## config.mk

```make
export PLATFORM = asap7
export DESIGN_NAME = shift_left
export DESIGN_NICKNAME = d
export VERILOG_FILES = /design/src/rtl/shift_left_pkg.sv /design/src/rtl/shift_left_barrel.sv /design/src/rtl/shift_left.sv
export SDC_FILE = /design/constraint.sdc
export NUM_CORES = 1
export LEC_CHECK = 0
export BUFFER_PORTS_ARGS = -buffer_cell BUFx2_ASAP7_75t_R
export CORE_MARGIN = 3
export CORE_UTILIZATION = 44
export CORNER = BC
export CTS_CLUSTER_SIZE = 25
export DETAILED_ROUTE_END_ITERATION = 10
export GPL_TIMING_DRIVEN = 1
export PLACE_DENSITY_LB_ADDON = 0.3
export SYNTH_ARGS = -nofsm -noshare
export SYNTH_HDL_FRONTEND = slang
export SYNTH_SLANG_ARGS = --single-unit
```

## constraint.sdc

```tcl
# times in ps, capacitances in fF
create_clock -name clk -period 560 [get_ports clk]
set_input_delay 56 -clock clk [delete_from_list [all_inputs] [get_ports clk]]
set_output_delay 56 -clock clk [all_outputs]
set_load 2 [all_outputs]
```

## src/rtl/shift_left_pkg.sv

```systemverilog
// Shared definitions for the shift_left block: default geometry and the
// shift-mode encoding used between the top and the barrel core.
package shift_left_pkg;

    localparam int SHL_DEFAULT_WIDTH = 32;
    localparam int SHL_DEFAULT_SHIFT = 2;

    typedef enum logic {
        SHL_LOGICAL = 1'b0,
        SHL_ROTATE  = 1'b1
    } shift_mode_e;

endpackage

```

## src/rtl/shift_left_barrel.sv

```systemverilog
// Combinational log2(N)-stage barrel shifter. Stage i moves the word left by
// 2**i when amount[i] is set. In logical mode the bits pushed past the MSB are
// OR-ed into lost. If amount >= N (only possible when N is not a power of two),
// the stages together push every bit out, so the result is 0 and lost = |data.
// In rotate mode the bits re-enter at the LSB and lost stays 0.
module shift_left_barrel
    import shift_left_pkg::*;
#(
    parameter int N       = SHL_DEFAULT_WIDTH,
    parameter int SHAMT_W = $clog2(N)
) (
    input  logic [N-1:0]       data,
    input  logic [SHAMT_W-1:0] amount,
    input  shift_mode_e        mode,
    output logic [N-1:0]       result,
    output logic               lost
);

    logic [N-1:0] cur_s;
    logic         lost_s;

    // Cascade of power-of-two shift stages; every stage shift (2**i) is < N.
    always_comb begin
        cur_s  = data;
        lost_s = 1'b0;
        for (int i = 0; i < SHAMT_W; i++) begin
            if (amount[i]) begin
                case (mode)
                    SHL_ROTATE: begin
                        cur_s = (cur_s << (32'd1 << i)) | (cur_s >> (N - (32'd1 << i)));
                    end
                    SHL_LOGICAL: begin
                        lost_s = lost_s | (|(cur_s >> (N - (32'd1 << i))));
                        cur_s  = cur_s << (32'd1 << i);
                    end
                    default: begin
                        cur_s  = {N{1'b0}};
                        lost_s = 1'b0;
                    end
                endcase
            end else begin
                // Stage bypassed: the word passes through unchanged.
                cur_s = cur_s;
            end
        end
    end

    assign result = cur_s;
    assign lost   = lost_s;

endmodule

```

## src/rtl/shift_left.sv

```systemverilog
// Registered left shifter. Default use is a constant shift by DEFAULT_SHIFT
// (word-to-byte address scaling); use_shamt selects a variable amount.
// Optional macro SHIFT_LEFT_ROTATE_EN adds a rotate input that turns the shift
// into a left rotation (ovf forced to 0 while rotating).
module shift_left
    import shift_left_pkg::*;
#(
    parameter int N             = SHL_DEFAULT_WIDTH,
    parameter int SHAMT_W       = $clog2(N),
    parameter int DEFAULT_SHIFT = SHL_DEFAULT_SHIFT
) (
    input  logic               clk,
    input  logic               reset,
    input  logic [N-1:0]       A,
    input  logic               in_valid,
    input  logic               use_shamt,
    input  logic [SHAMT_W-1:0] shamt,
`ifdef SHIFT_LEFT_ROTATE_EN
    input  logic               rotate,
`endif
    output logic [N-1:0]       B,
    output logic               out_valid,
    output logic               ovf
);

    logic [SHAMT_W-1:0] amount_s;
    shift_mode_e        mode_s;
    logic [N-1:0]       shifted_s;
    logic               lost_s;
    logic               ovf_next_s;

    // Pick the shift amount: variable input or the fixed scaling constant.
    always_comb begin
        if (use_shamt) begin
            amount_s = shamt;
        end else begin
            amount_s = SHAMT_W'(DEFAULT_SHIFT);
        end
    end

    // Pick the shift mode; without the rotate option it is always logical.
    always_comb begin
`ifdef SHIFT_LEFT_ROTATE_EN
        if (rotate) begin
            mode_s = SHL_ROTATE;
        end else begin
            mode_s = SHL_LOGICAL;
        end
`else
        mode_s = SHL_LOGICAL;
`endif
    end

    shift_left_barrel #(
        .N       (N),
        .SHAMT_W (SHAMT_W)
    ) u_barrel (
        .data   (A),
        .amount (amount_s),
        .mode   (mode_s),
        .result (shifted_s),
        .lost   (lost_s)
    );

    // Overflow only has meaning for a logical shift; rotation loses nothing.
    always_comb begin
        if (mode_s == SHL_LOGICAL) begin
            ovf_next_s = lost_s;
        end else begin
            ovf_next_s = 1'b0;
        end
    end

    // Output registers: reset wins, a valid operand loads, otherwise hold data.
    always_ff @(posedge clk) begin
        if (reset) begin
            B         <= {N{1'b0}};
            ovf       <= 1'b0;
            out_valid <= 1'b0;
        end else if (in_valid) begin
            B         <= shifted_s;
            ovf       <= ovf_next_s;
            out_valid <= 1'b1;
        end else begin
            B         <= B;
            ovf       <= ovf;
            out_valid <= 1'b0;
        end
    end

endmodule

```

# Word level (Yosys, flattened, before mapping)
# Index checks and enable logic that the tools add are counted.
[word_totals]
regBits = 34
latchBits = 0
ram_bits = 0
rom_bits = 0
in_bits = 41
out_inout_bits = 34
word_cells = 23
n_memories = 0
[op_classes]
add_sub_neg = 0
n_mul = 0
div = 0
magnitude_cmp = 0
eq_ne = 0
shifts = 0
n_mux = 12
n_bitwise = 4
reduce_logical = 4
[op_table]
columns = ["cell", "count"]
rows = [
  ["32-bit 2-to-1 mux", 5],
  ["16-bit OR reduction", 1],
  ["8-bit OR reduction", 1],
  ["1-bit 2-to-1 mux", 6],
  ["5-bit 2-to-1 mux", 1],
  ["1-bit OR", 4],
  ["4-bit OR reduction", 1],
  ["2-bit OR reduction", 1],
]

# Longest topological paths before layout
# Gate-level depths: netlist of the first run.
[depth]
word_depth = 11
depth_mapped = 11

# By module
# Synthesis of the first run repeated with hierarchy kept, for this count alone.
[hier_totals]
hier_cells = 533
hier_area_um2 = 58.510
[by_module_without_submodules]
columns = ["module", "n_inst", "cells_each", "area_per_inst_um2"]
rows = [
  ["shift_left_barrel", 1, 347, 35.940],
  ["shift_left", 1, 186, 22.570],
]

# Least setup slack after synthesis of the first run
# OpenSTA, ideal clock, no wires.
[synth_path]
kind = "input to register"
startpoint = "input port shamt[2]"
endpoint = "register ovf"
t_arrival_ps = 255.6
setup_slack_ps = 297.4
cell_stages = 10
cell_sequence = "BUFx6f -> INVx4 -> OR3x2 -> BUFx2 -> OA22x2 -> AO21x1 -> AO22x1 -> OR5x1 -> OA31x2 -> OA21x2"
[synth_via]
elab_chain_len = 7
word_cells_on_any_way = 10
cone_classes = "mux (6); bitwise (2); reduce/logical (2)"
[synth_lines]
columns = ["element", "line_no", "text"]
rows = [
  ["from (decl)", "shift_left.sv:17", "input logic [SHAMT_W-1:0] shamt,"],
  ["5-bit 2-to-1 mux *", "shift_left.sv:34", "if (use_shamt) begin"],
  ["32-bit 2-to-1 mux", "shift_left_barrel.sv:27", "if (amount[i]) begin"],
  ["8-bit OR reduction", "shift_left_barrel.sv:33", "lost_s = lost_s | (|(cur_s >> (N - (32'd1 << i))));"],
  ["1-bit OR", "shift_left_barrel.sv:33", ""],
  ["1-bit 2-to-1 mux", "shift_left_barrel.sv:27", ""],
  ["1-bit OR", "shift_left_barrel.sv:33", ""],
  ["1-bit 2-to-1 mux *", "shift_left_barrel.sv:27", ""],
  ["to (signal assigned)", "shift_left.sv:82", "ovf <= ovf_next_s;"],
  ["to (signal assigned)", "shift_left.sv:86", "ovf <= ovf;"],
  ["to (decl)", "shift_left.sv:23", "output logic ovf"],
]
# Mark *: on every way between the ends. The rest lies on a longest branch, timed or not.
# A chain may end at the register's enable or synchronous reset.

# Worst setup path after layout of the first run
[layout_path]
startpoint = "input port use_shamt"
endpoint = "register ovf"
[layout_via]
elab_chain_len = 11
word_cells_on_any_way = 18
cone_classes = "mux (10); bitwise (4); reduce/logical (4)"
[layout_lines]
columns = ["element", "line_no", "text"]
rows = [
  ["from (decl)", "shift_left.sv:16", "input logic use_shamt,"],
  ["5-bit 2-to-1 mux *", "shift_left.sv:34", ""],
  ["32-bit 2-to-1 mux", "shift_left_barrel.sv:27", ""],
  ["2-bit OR reduction", "shift_left_barrel.sv:33", ""],
  ["1-bit OR", "shift_left_barrel.sv:33", ""],
  ["1-bit 2-to-1 mux", "shift_left_barrel.sv:27", ""],
  ["1-bit OR", "shift_left_barrel.sv:33", ""],
  ["1-bit 2-to-1 mux", "shift_left_barrel.sv:27", ""],
  ["1-bit OR", "shift_left_barrel.sv:33", ""],
  ["1-bit 2-to-1 mux", "shift_left_barrel.sv:27", ""],
  ["1-bit OR", "shift_left_barrel.sv:33", ""],
  ["1-bit 2-to-1 mux *", "shift_left_barrel.sv:27", ""],
]
# Marked as above.

==> results summary, run 1 <==
The run finished with clean final reports. The ratio of final minimum period to clock period is 0.6285. The number of H-tree levels is 2. After synthesis, the largest family of logic cells by area is compound AO/OA/AOI/OAI gates. The net count after synthesis came out at 503.

The M3 wire length came out at 649 µm. The worst max-slew margin expressed relative to the limit came out at 0.4124. 0 antenna diodes ended up in the layout. The largest total area in the synthesized netlist belongs to DFFHQNx1.

The count of cells resized by post-cts repair is 0. The number of slew-limit violations in the final report is 0. The worst setup skew after layout is 0 ps. From synthesis to final layout, the design area changed by 9.830%.

In this run the worst hold path is classified as in -> reg. In this run the mean area of a mapped cell was 0.1136 µm². STA puts the critical path data required time at 598 ps. After detailed routing, the number of remaining DRC violations is 0. The hold slack came out at 34.33 ps. The detailed-route wire length per cell is 2.545 µm. The global-route congestion overflow total came out at 0. The largest net degree at the start of global routing came out at 57. The total detailed-routing wirelength is 1.481 mm. The total area inside the core boundary comes to 114.3 µm². The effective utilization at floorplan came out at 0.4594. The count of buffers from port buffering is 74. The power per standard cell area is 5441 nW/µm². The violation count after the first detailed-routing iteration is 309. The share of the yosys chip area belonging to registers came out at 0.1888. The primary flip-flop cell chosen by synthesis mapping is DFFHQNx1. In this run the horizontal extent of the chip is 16.92 µm. The count of distinct cell types in the synthesized netlist is 38. The via density per instance came out at 8.162.

The HPWL reported at the end of detailed placement came out at 1.183 mm. By area the synthesized netlist is led by DFFHQNx1, AO21x1, AND3x1. The clock insertion delay at the later pin of the skew report is 41 ps.

The commonest cells after synthesis are AO21x1, AND3x1, INVx1, DFFHQNx1, AND2x2. The area share of the leading cell type in the synthesized netlist came out at 0.1888. The hold-fix buffer count after cts came out at 0. The proportion of layout cells with a drive suffix above 1 came out at 0.4266.

Once detail routing completed, the nets flagged for antenna violations numbered 0. The clock sink total is 34. The global routing usage summed across all routing layers is 0.05945. The vertical die dimension is 16.92 µm. The number of nets at the end of the flow came out at 544. The leakage power of the design is 0.03325 µW.

The congestion estimate from routability-driven global placement came to 0.6089. The first global-routing pass estimated 2.232 mm of wire. The number of cells produced by synthesis came out at 462.

The number of buffers added by the clock tree synthesis step is 5. The worst-case IR drop observed on VDD is 2.716 mV. The slew at the pin closest to its max-slew limit came out at 188.0 ps. The count of pins on the block boundary is 75. Setup repair after global routing left no endpoint under its margin. The number of hold violations in the final report came out at 0. After clock tree synthesis, the clock-pin slew on the worst setup and hold paths is 15 ps. The setup violation total in the final timing report came out at 0. The type of element capturing the critical path is a register. The setup TNS is 0 ps.

The overall via count from detail_route is 4,750. After layout, the minimum clock period comes to 351.9 ps. The largest buffer count on any clock path is 2. The reported max-cap violation count is 0. Wire segments on M4 add up to 243 µm in the final route.

The number of global-route vias before repair came to 4,208. The fraction of the mapped netlist area in compound gates came to 0.4710. The kind of critical path is in -> reg.

The most common cell in the synthesized netlist is AO21x1. The tree is rooted in a BUFx4. Of the total synthesized cell area, the portion taken by XOR and XNOR cells is 0. The slowest stage of the critical path is the BUFx2 cell.

The yosys synthesis warning count is 1. STA classifies the critical path startpoint as a primary input. In this run the worst path has a maximum fanout of 56. The share of synthesized flip-flops with an asynchronous set or reset is 0.

The first-pass iteration count of the detailed router is 5. The maximum clock frequency is 2.841 GHz. In the final routing, the length of wire on M2 measures 505 µm. The die footprint is 286.4 µm². The critical path contains buffers and inverters numbering 2 combined.

The signal on the critical path passes through BUFx2 > INVx2 > OR3x1 > OA22x2 > OA211x2 > OR5x1 > OR4x1 > AO221x1 > OA21x2. Of the total synthesized cell area, the portion taken by AND, OR, NAND and NOR gates is 0.2341. The total number of placement rows came out at 39.

The largest delay contributor family on the critical path is simple AND/OR/NAND/NOR gates. The buffer count from post-CTS setup fixing is 0. The area of the mapped netlist came out at 52.50 µm². The post-layout utilization of the core came out at 0.5045.

The adder and majority cell fraction of the synthesized area came out at 0. TritonCTS built the clock tree. At the worst endpoint, the arrival time is 390 ps. The number of synthesized register bits is 34. The worst stage delay on the critical path is 62 ps.
-- path summary, 6_finish.rpt --
path                                start     to  slack [ps]  cells past startpoint
worst max-delay path            use_shamt    ovf         208                      9
worst min-delay path                reset  B[25]          34                      2
worst max register to register       B[4]   B[4]         473                      3
worst min register to register      B[25]  B[25]          42                      1
-- stage by stage --
step | std cells | cell area (µm²) | total power [µW] | worst slack (ps)
global route | 582 | 57.66 | 323.6 | 206.1
finish | 582 | 57.66 | 313.7 | 208.1
detailed placement | 574 | 56.73 | 246.0 | 172.3
global placement | 574 | 56.73 | 245.1 | 179.5
floorplan | 462 | 52.50 | 221.7 | 297.4
CTS | 582 | 57.66 | 314.0 | 219.5
-- area by class of cell --
class	instances	area [µm²]
inverters	47	2.129
repair buffers	74	5.395
multi-input cells	341	37.02
flip-flops and latches	34	9.914
fillers	649	56.63
well taps	78	2.274
clock buffers	8	0.9331
-- worst reg2reg max path: cells and delay by family, from the launching register on --
family	cells	stage delay, ps
buffers and inverters	1	10
AOI/OAI and AO/OA	1	19
DFF	1	37
and+or+nand+nor	1	16
-- placed cells by master, fill, tap and decap left out, types with 3 or more instances in the layout --
| cell | count |
|---|---|
| BUFx2 | 75 |
| AO21x1 | 65 |
| AND3x1 | 45 |
| INVx1 | 44 |
| DFFHQNx1 | 34 |
| AND2x2 | 31 |
| OA211x2 | 28 |
| OA22x2 | 27 |
| OA21x2 | 19 |
| AO221x1 | 17 |
| NAND2x1 | 15 |
| OR2x2 | 13 |
| AO32x1 | 10 |
| AOI211x1 | 10 |
| OR3x1 | 9 |
| OAI22x1 | 7 |
| NOR2x1 | 6 |
| AO22x1 | 5 |
| BUFx4 | 5 |
| OAI21x1 | 4 |
| AOI21x1 | 4 |
| OR4x1 | 4 |
| OA31x2 | 4 |
| AOI22x1 | 3 |
| NOR3x1 | 3 |
-- logic make-up (layout without fill, tap and decap cells) --
family,Yosys count,count (layout)
simple gates,134,134
flops,34,34
compound gates,207,207
buf+inv,87,129
-- flip-flops by register name, summed over array words and instances, names as in the netlist --
name / cells
out_valid: 1
B: 32
ovf: 1
-- per-layer routing --
metal | global-route usage | up-vias | part of all wire
M1 | - | 1805 | -
M2 | 0.1315 | 2498 | 0.34
M3 | 0.1069 | 381 | 0.44
M4 | 0.02988 | 66 | 0.16
M5 | 0.02272 | 0 | 0.056
M6 | 0 | 0 | 0
M7 | 0 | - | 0
-- power by group --
| part | switching (µW) | total (µW) | internal (µW) |
|---|---|---|---|
| registers | 3.25 | 103 | 99.7 |
| logic | 72.7 | 141 | 68.1 |
| clock network | 30.1 | 70.0 | 39.9 |
| total | 106 | 314 | 208 |
Power figures use the tool's default switching activity.
==> run 2, diff against run 1 <==
==> constraint.sdc (replaced) <==
# times in ps, capacitances in fF
create_clock -name clk -period 360 [get_ports clk]
set_input_delay 36 -clock clk [delete_from_list [all_inputs] [get_ports clk]]
set_output_delay 36 -clock clk [all_outputs]
set_load 2 [all_outputs]
==> results summary, run 2 (synthesis results as in run 1) <==
Outcome: completed (unchanged). The arrival time at the worst endpoint is 316 ps (was 390 ps). The clock sink total is 34 (unchanged). The worst setup skew after layout came out at 0 ps (unchanged).

The hold-fix buffer count after cts is 0 (unchanged). The detailed-route wire length per cell was 2.532 µm (was 2.545 µm). The register-to-register path setup slack is 275 ps (was 473 ps). The die footprint was 286.4 µm² (unchanged).

The HPWL reported at the end of detailed placement came out at 1.182 mm (was 1.183 mm). The most common library cell in the layout ignoring fill and taps is BUFx2 (unchanged). The count of cells resized by post-cts repair is 0 (unchanged).

The signed area change from the synthesized netlist to the final layout came to 10.25% (was 9.830%). The number of H-tree levels is 2 (unchanged). The count of buffers from port buffering is 74 (unchanged).

The detailed-routed wire length on M4 came to 242 µm (was 243 µm). The buffer count from post-CTS setup fixing came out at 0 (unchanged). The violation count after the first detailed-routing iteration is 314 (was 309).

The largest buffer count on any clock path is 2 (unchanged). The setup TNS was 0 ps (unchanged). The number of cells in the finished layout apart from fillers is 586 (was 582). The via density per instance came out at 8.126 (was 8.162). In the finished design, the share of the clock period the worst path needs comes to 0.7712. The number of nets at the end of the flow is 549 (was 544).

The minimum clock period is 277.6 ps. The hold slack came out at 13.97 ps (was 34.33 ps). The overall via count from detail_route is 4,762 (was 4,750).

The largest net degree at the start of global routing came to 44 (was 57). The number of slew-limit violations in the final report is 0 (unchanged). The register bank with the most flops is B (unchanged).

The setup violation total in the final timing report came out at 0 (unchanged). The overall die width was 16.92 µm (unchanged). The leakage power of the design was 0.03343 µW (was 0.03325 µW). The routed length on M2 came out at 509 µm (was 505 µm). Timing would allow up to 3.602 GHz. The global routing usage summed across all routing layers came out at 0.05909 (was 0.05945). The number of global-route vias before repair is 4,182 (was 4,208). The effective utilization at floorplan came to 0.4594 (unchanged). The total detailed-routing wirelength came out at 1.484 mm (was 1.481 mm).

The number of buffers added by the clock tree synthesis step is 5 (unchanged). The highest metal layer with signal wires is M7 (was M5). The post-layout utilization of the core is 0.5064 (was 0.5045). Unrepaired setup endpoints after global routing: no (unchanged). The reported max-cap violation count was 0 (unchanged). The post-detailed-route DRC marker count came out at 0 (unchanged). The proportion of layout cells with a drive suffix above 1 is 0.4311 (was 0.4266). The final weighted congestion of routability-driven global placement came out at 0.5793 (was 0.6089). The wire length of the first global-routing pass is 2.233 mm (was 2.232 mm). The buffer cell driving the clock tree root was BUFx4 (unchanged). The count of pins on the block boundary is 75 (unchanged). The sort of element at the start of the critical path was a primary input (unchanged). The post-placement cell count is 579 (was 574). The total power of the final layout came out at 465.6 µW (was 313.7 µW). The global-route congestion overflow total is 0 (unchanged). The worst ir drop on vdd is 3.638 mV (was 2.716 mV).

The M3 wire length is 664 µm (was 649 µm). The first-pass iteration count of the detailed router came out at 4 (was 5). The maximum fanout along the worst path came out at 22 (was 56). The fill cell instance count of the final layout was 628 (was 649). The diode insertion count for antenna repair came out at 0 (unchanged). The number of flip-flops under the largest register name came to 32 (unchanged). The sequential standard cell area came to 9.914 µm² (unchanged). Top flop regs: B (32), out_valid (1), ovf (1) (unchanged). The TritonCTS clock tree was built (unchanged). The area of the core is 114.3 µm² (unchanged). The type of element capturing the critical path is a register (unchanged). The kind of path behind the tightest hold check is in -> reg (unchanged). The area of combinational cells with multiple inputs is 37.02 µm² (unchanged). The vertical die dimension is 16.92 µm (unchanged). The number of hold violations in the final report is 0 (unchanged). The kind of critical path is in -> reg (unchanged). The total number of placement rows came out at 39 (unchanged). The clock transition at the registers of the reported paths is 15 ps (about the same). The slew at the pin closest to its max-slew limit came out at 118.1 ps (was 188.0 ps). The worst max-slew margin expressed relative to the limit came to 0.6310 (was 0.4124).

Highest-count cells in the layout ignoring fill and taps: BUFx2, AO21x1, AND3x1 (unchanged). The number of nets with antenna violations after detailed routing is 0 (unchanged). The endpoint required time on the critical path came out at 398 ps (was 598 ps). The power per standard cell area was 8044 nW/µm² (was 5441 nW/µm²).

The clock insertion delay at the later pin of the skew report came to 41 ps (about the same).
run 2: per-stage QoR:
stage	worst slack (ps)	cell area [µm²]
final	82.37	57.88
after global routing	78.05	57.88
after CTS	86.75	57.88
after detailed placement	41.17	57.23
after global placement	46.55	57.23
after floorplan	117.4	52.50
run 2: worst paths after layout:
kind,from,end,depth (start not counted)
worst max-delay path,use_shamt,ovf,9
worst min-delay path,reset,B[25],2
worst max register to register,B[0],B[0],3
worst min register to register,B[31],B[31],1
run 2: critical path: stages:
cell and delay, ps:
BUFx2 36, INVx2 30, OR3x1 57, OA22x2 35
OA211x2 28, OR5x1 26, OR4x1 24, AO221x1 21
OA21x2 17
run 2: layout make-up:
| type | count | area share |
|---|---|---|
| flip-flops and latches | 34 | 0.1713 |
| repair buffers | 79 | 0.1018 |
| well taps | 78 | 0.03929 |
| clock buffers | 7 | 0.01134 |
| inverters | 47 | 0.03678 |
| multi-input cells | 341 | 0.6395 |
run 2: power by group:
part / switching (µW) / internal [µW]
sequential: 5.01 / 155
clock: 45.3 / 40.4
combinational: 114 / 106
run 2: metal layers:
metal	global-route usage	vias to the layer above
M7	0	-
M6	0	3
M5	0.01856	7
M4	0.02947	52
M3	0.1108	394
M2	0.1291	2492
M1	-	1814
==> run 3, diff against run 2 <==
==> constraint.sdc (replaced) <==
# times in ps, capacitances in fF
create_clock -name clk -period 280 [get_ports clk]
set_input_delay 28 -clock clk [delete_from_list [all_inputs] [get_ports clk]]
set_output_delay 28 -clock clk [all_outputs]
set_load 2 [all_outputs]
==> results summary, run 3 (synthesis results as in run 1) <==
The largest net degree at the start of global routing came out at 34 (was 44). The area of combinational cells with multiple inputs came out at 37.02 µm² (unchanged). The number of hold violations in the final report came out at 0 (unchanged). The cell depth of the worst hold path was 2 (unchanged). The number of flip-flops under the largest register name is 32 (unchanged). The number of buffers added by the clock tree synthesis step is 5 (unchanged). The number of global-route vias before repair came to 4,317 (was 4,182). The reported max-cap violation count is 0 (unchanged). The sequential standard cell area came out at 9.914 µm² (unchanged).

The count of cells resized by post-cts repair came out at 0 (unchanged). The setup TNS was 0 ps (unchanged). The kind of path behind the tightest hold check is in -> reg (unchanged). The power per standard cell area is 10,200 nW/µm² (was 8044 nW/µm²). The area of the core is 114.3 µm² (unchanged). The worst ir drop on vdd came to 5.131 mV (was 3.638 mV). The overall via count from detail_route came to 4,865 (was 4,762). The worst max-slew margin expressed relative to the limit came to 0.6461 (was 0.6310). The number of cells traversed by the worst register-to-register path came out at 3 (unchanged). The clock insertion delay at the later pin of the skew report is 41 ps (about the same). Unrepaired setup endpoints after global routing: no (unchanged). The endpoint of the worst register-to-register path is B[13] (was B[0]). The count of pins on the block boundary is 75 (unchanged). The register bank with the most flops is B (unchanged). The kind of critical path was in -> reg (unchanged). The via density per instance came out at 8.122 (was 8.126). The violation count after the first detailed-routing iteration came out at 213 (was 314). The worst setup skew after layout came out at 0 ps (unchanged). Top flop regs: B (32), out_valid (1), ovf (1) (unchanged). The clock sink total is 34 (unchanged). The first-pass iteration count of the detailed router came to 4 (unchanged).

The signed area change from the synthesized netlist to the final layout came to 12.63% (was 10.25%). The clock period could shrink to 221.7 ps. The total power of the final layout is 603.2 µW (was 465.6 µW). The post-layout utilization of the core came to 0.5174 (was 0.5064). The HPWL reported at the end of detailed placement came to 1.249 mm (was 1.182 mm). The number of H-tree levels is 2 (unchanged). The fill cell instance count of the final layout was 628 (unchanged). The number of nets at the end of the flow came to 563 (was 549). The post-detailed-route DRC marker count is 0 (unchanged).

The vertical die dimension was 16.92 µm (unchanged). Outcome: completed (unchanged). The total number of placement rows is 39 (unchanged). The diode insertion count for antenna repair came to 0 (unchanged). The beginning of the worst hold path is reset (unchanged).

The wire length of the first global-routing pass was 2.314 mm (was 2.233 mm). The number of nets with antenna violations after detailed routing came out at 0 (unchanged). Highest-count cells in the layout ignoring fill and taps: BUFx2, AO21x1, AND3x1 (unchanged). The endpoint required time on the critical path came out at 318 ps (was 398 ps). The register-to-register path setup slack came out at 194 ps (was 275 ps). The sort of element at the start of the critical path is a primary input (unchanged). The number of slew-limit violations in the final report is 0 (unchanged). The leakage power of the design was 0.03471 µW (was 0.03343 µW).

The count of buffers from port buffering is 74 (unchanged). The type of element capturing the critical path is a register (unchanged). The worst flop-to-flop path startpoint was B[13] (was B[0]).

The maximum clock frequency is 4.512 GHz. The TritonCTS clock tree is built (unchanged). The first element of the critical path is use_shamt (unchanged).

The effective utilization at floorplan came out at 0.4594 (unchanged). The buffer count from post-CTS setup fixing is 0 (unchanged). The global routing usage summed across all routing layers is 0.06136 (was 0.05909). The most common library cell in the layout ignoring fill and taps is BUFx2 (unchanged). The detailed-route wire length per cell is 2.531 µm (was 2.532 µm). The overall die width came out at 16.92 µm (unchanged).

The ratio of final minimum period to clock period came out at 0.7916. The die footprint is 286.4 µm² (unchanged). The setup violation total in the final timing report is 0 (unchanged). The largest buffer count on any clock path was 2 (unchanged).

The buffer cell driving the clock tree root is BUFx4 (unchanged). The arrival time at the worst endpoint was 260 ps (was 316 ps). The global-route congestion overflow total was 0 (unchanged). The terminating pin of the worst hold path is B[31] (was B[25]). The maximum fanout along the worst path is 24 (was 22). The clock transition at the registers of the reported paths came out at 14 ps (was 15 ps).

The proportion of layout cells with a drive suffix above 1 came out at 0.4453 (was 0.4311). The total detailed-routing wirelength came out at 1.516 mm (was 1.484 mm). The hold-fix buffer count after cts came to 0 (unchanged).

The final weighted congestion of routability-driven global placement is 0.6103 (was 0.5793). The slew at the pin closest to its max-slew limit came to 113.2 ps (was 118.1 ps).
run 3: cell count changes in the layout (fill, tap and decap cells not counted), sizes merged:
cell,previous run,this run
BUF,86,99
run 3: critical path, stage by stage:
cell and delay [ps]:
BUFx2 20, BUFx3 30, AO21x2 42, OA22x2 28
OA211x2 28, OA21x2 19, OR4x1 27, OA31x2 17
OA21x2 16
run 3: through the flow:
step | hold WS [ps] | instances | cell area (µm²) | setup WS, ps
3_3_place_gp | 41.85 | 593 | 58.51 | 18.05
4_1_cts | 5.518 | 599 | 59.14 | 62.26
6_report | 6.028 | 599 | 59.14 | 58.35
2_1_floorplan | 40.23 | 462 | 52.50 | 45.44
5_1_grt | 4.847 | 599 | 59.14 | 55.10
3_5_place_dp | 41.14 | 593 | 58.51 | 16.60
run 3: power by group:
group	internal, µW	switching, µW	total, µW
clock	51.4	57.3	109
combinational	140	148	289
sequential	200	6.38	206
total	391	212	603
run 3: area by class of cell:
cell class	count	share of cell area
Clock buffer	6	0.01060
Inverter	47	0.03600
Multi-Input combinational cell	341	0.6260
Sequential cell	34	0.1677
Tap cell	78	0.03846
Timing Repair Buffer	93	0.1213
run 3: worst max-delay path by stage:
stage,endpoint,slack [ps]
after floorplan,ovf,45
after global routing,ovf,55
after global placement,ovf,18
after CTS,ovf,62
final,ovf,58
after detailed placement,ovf,17
run 3: layer usage:
layer / GRT usage / up-vias / wire length, µm
M5: 0.01704 / 0 / 56
M4: 0.02947 / 42 / 250
M2: 0.1316 / 2583 / 503
M6: 0 / 0 / 0
M1: - / 1841 / -
M3: 0.1198 / 399 / 706
M7: 0 / - / 0
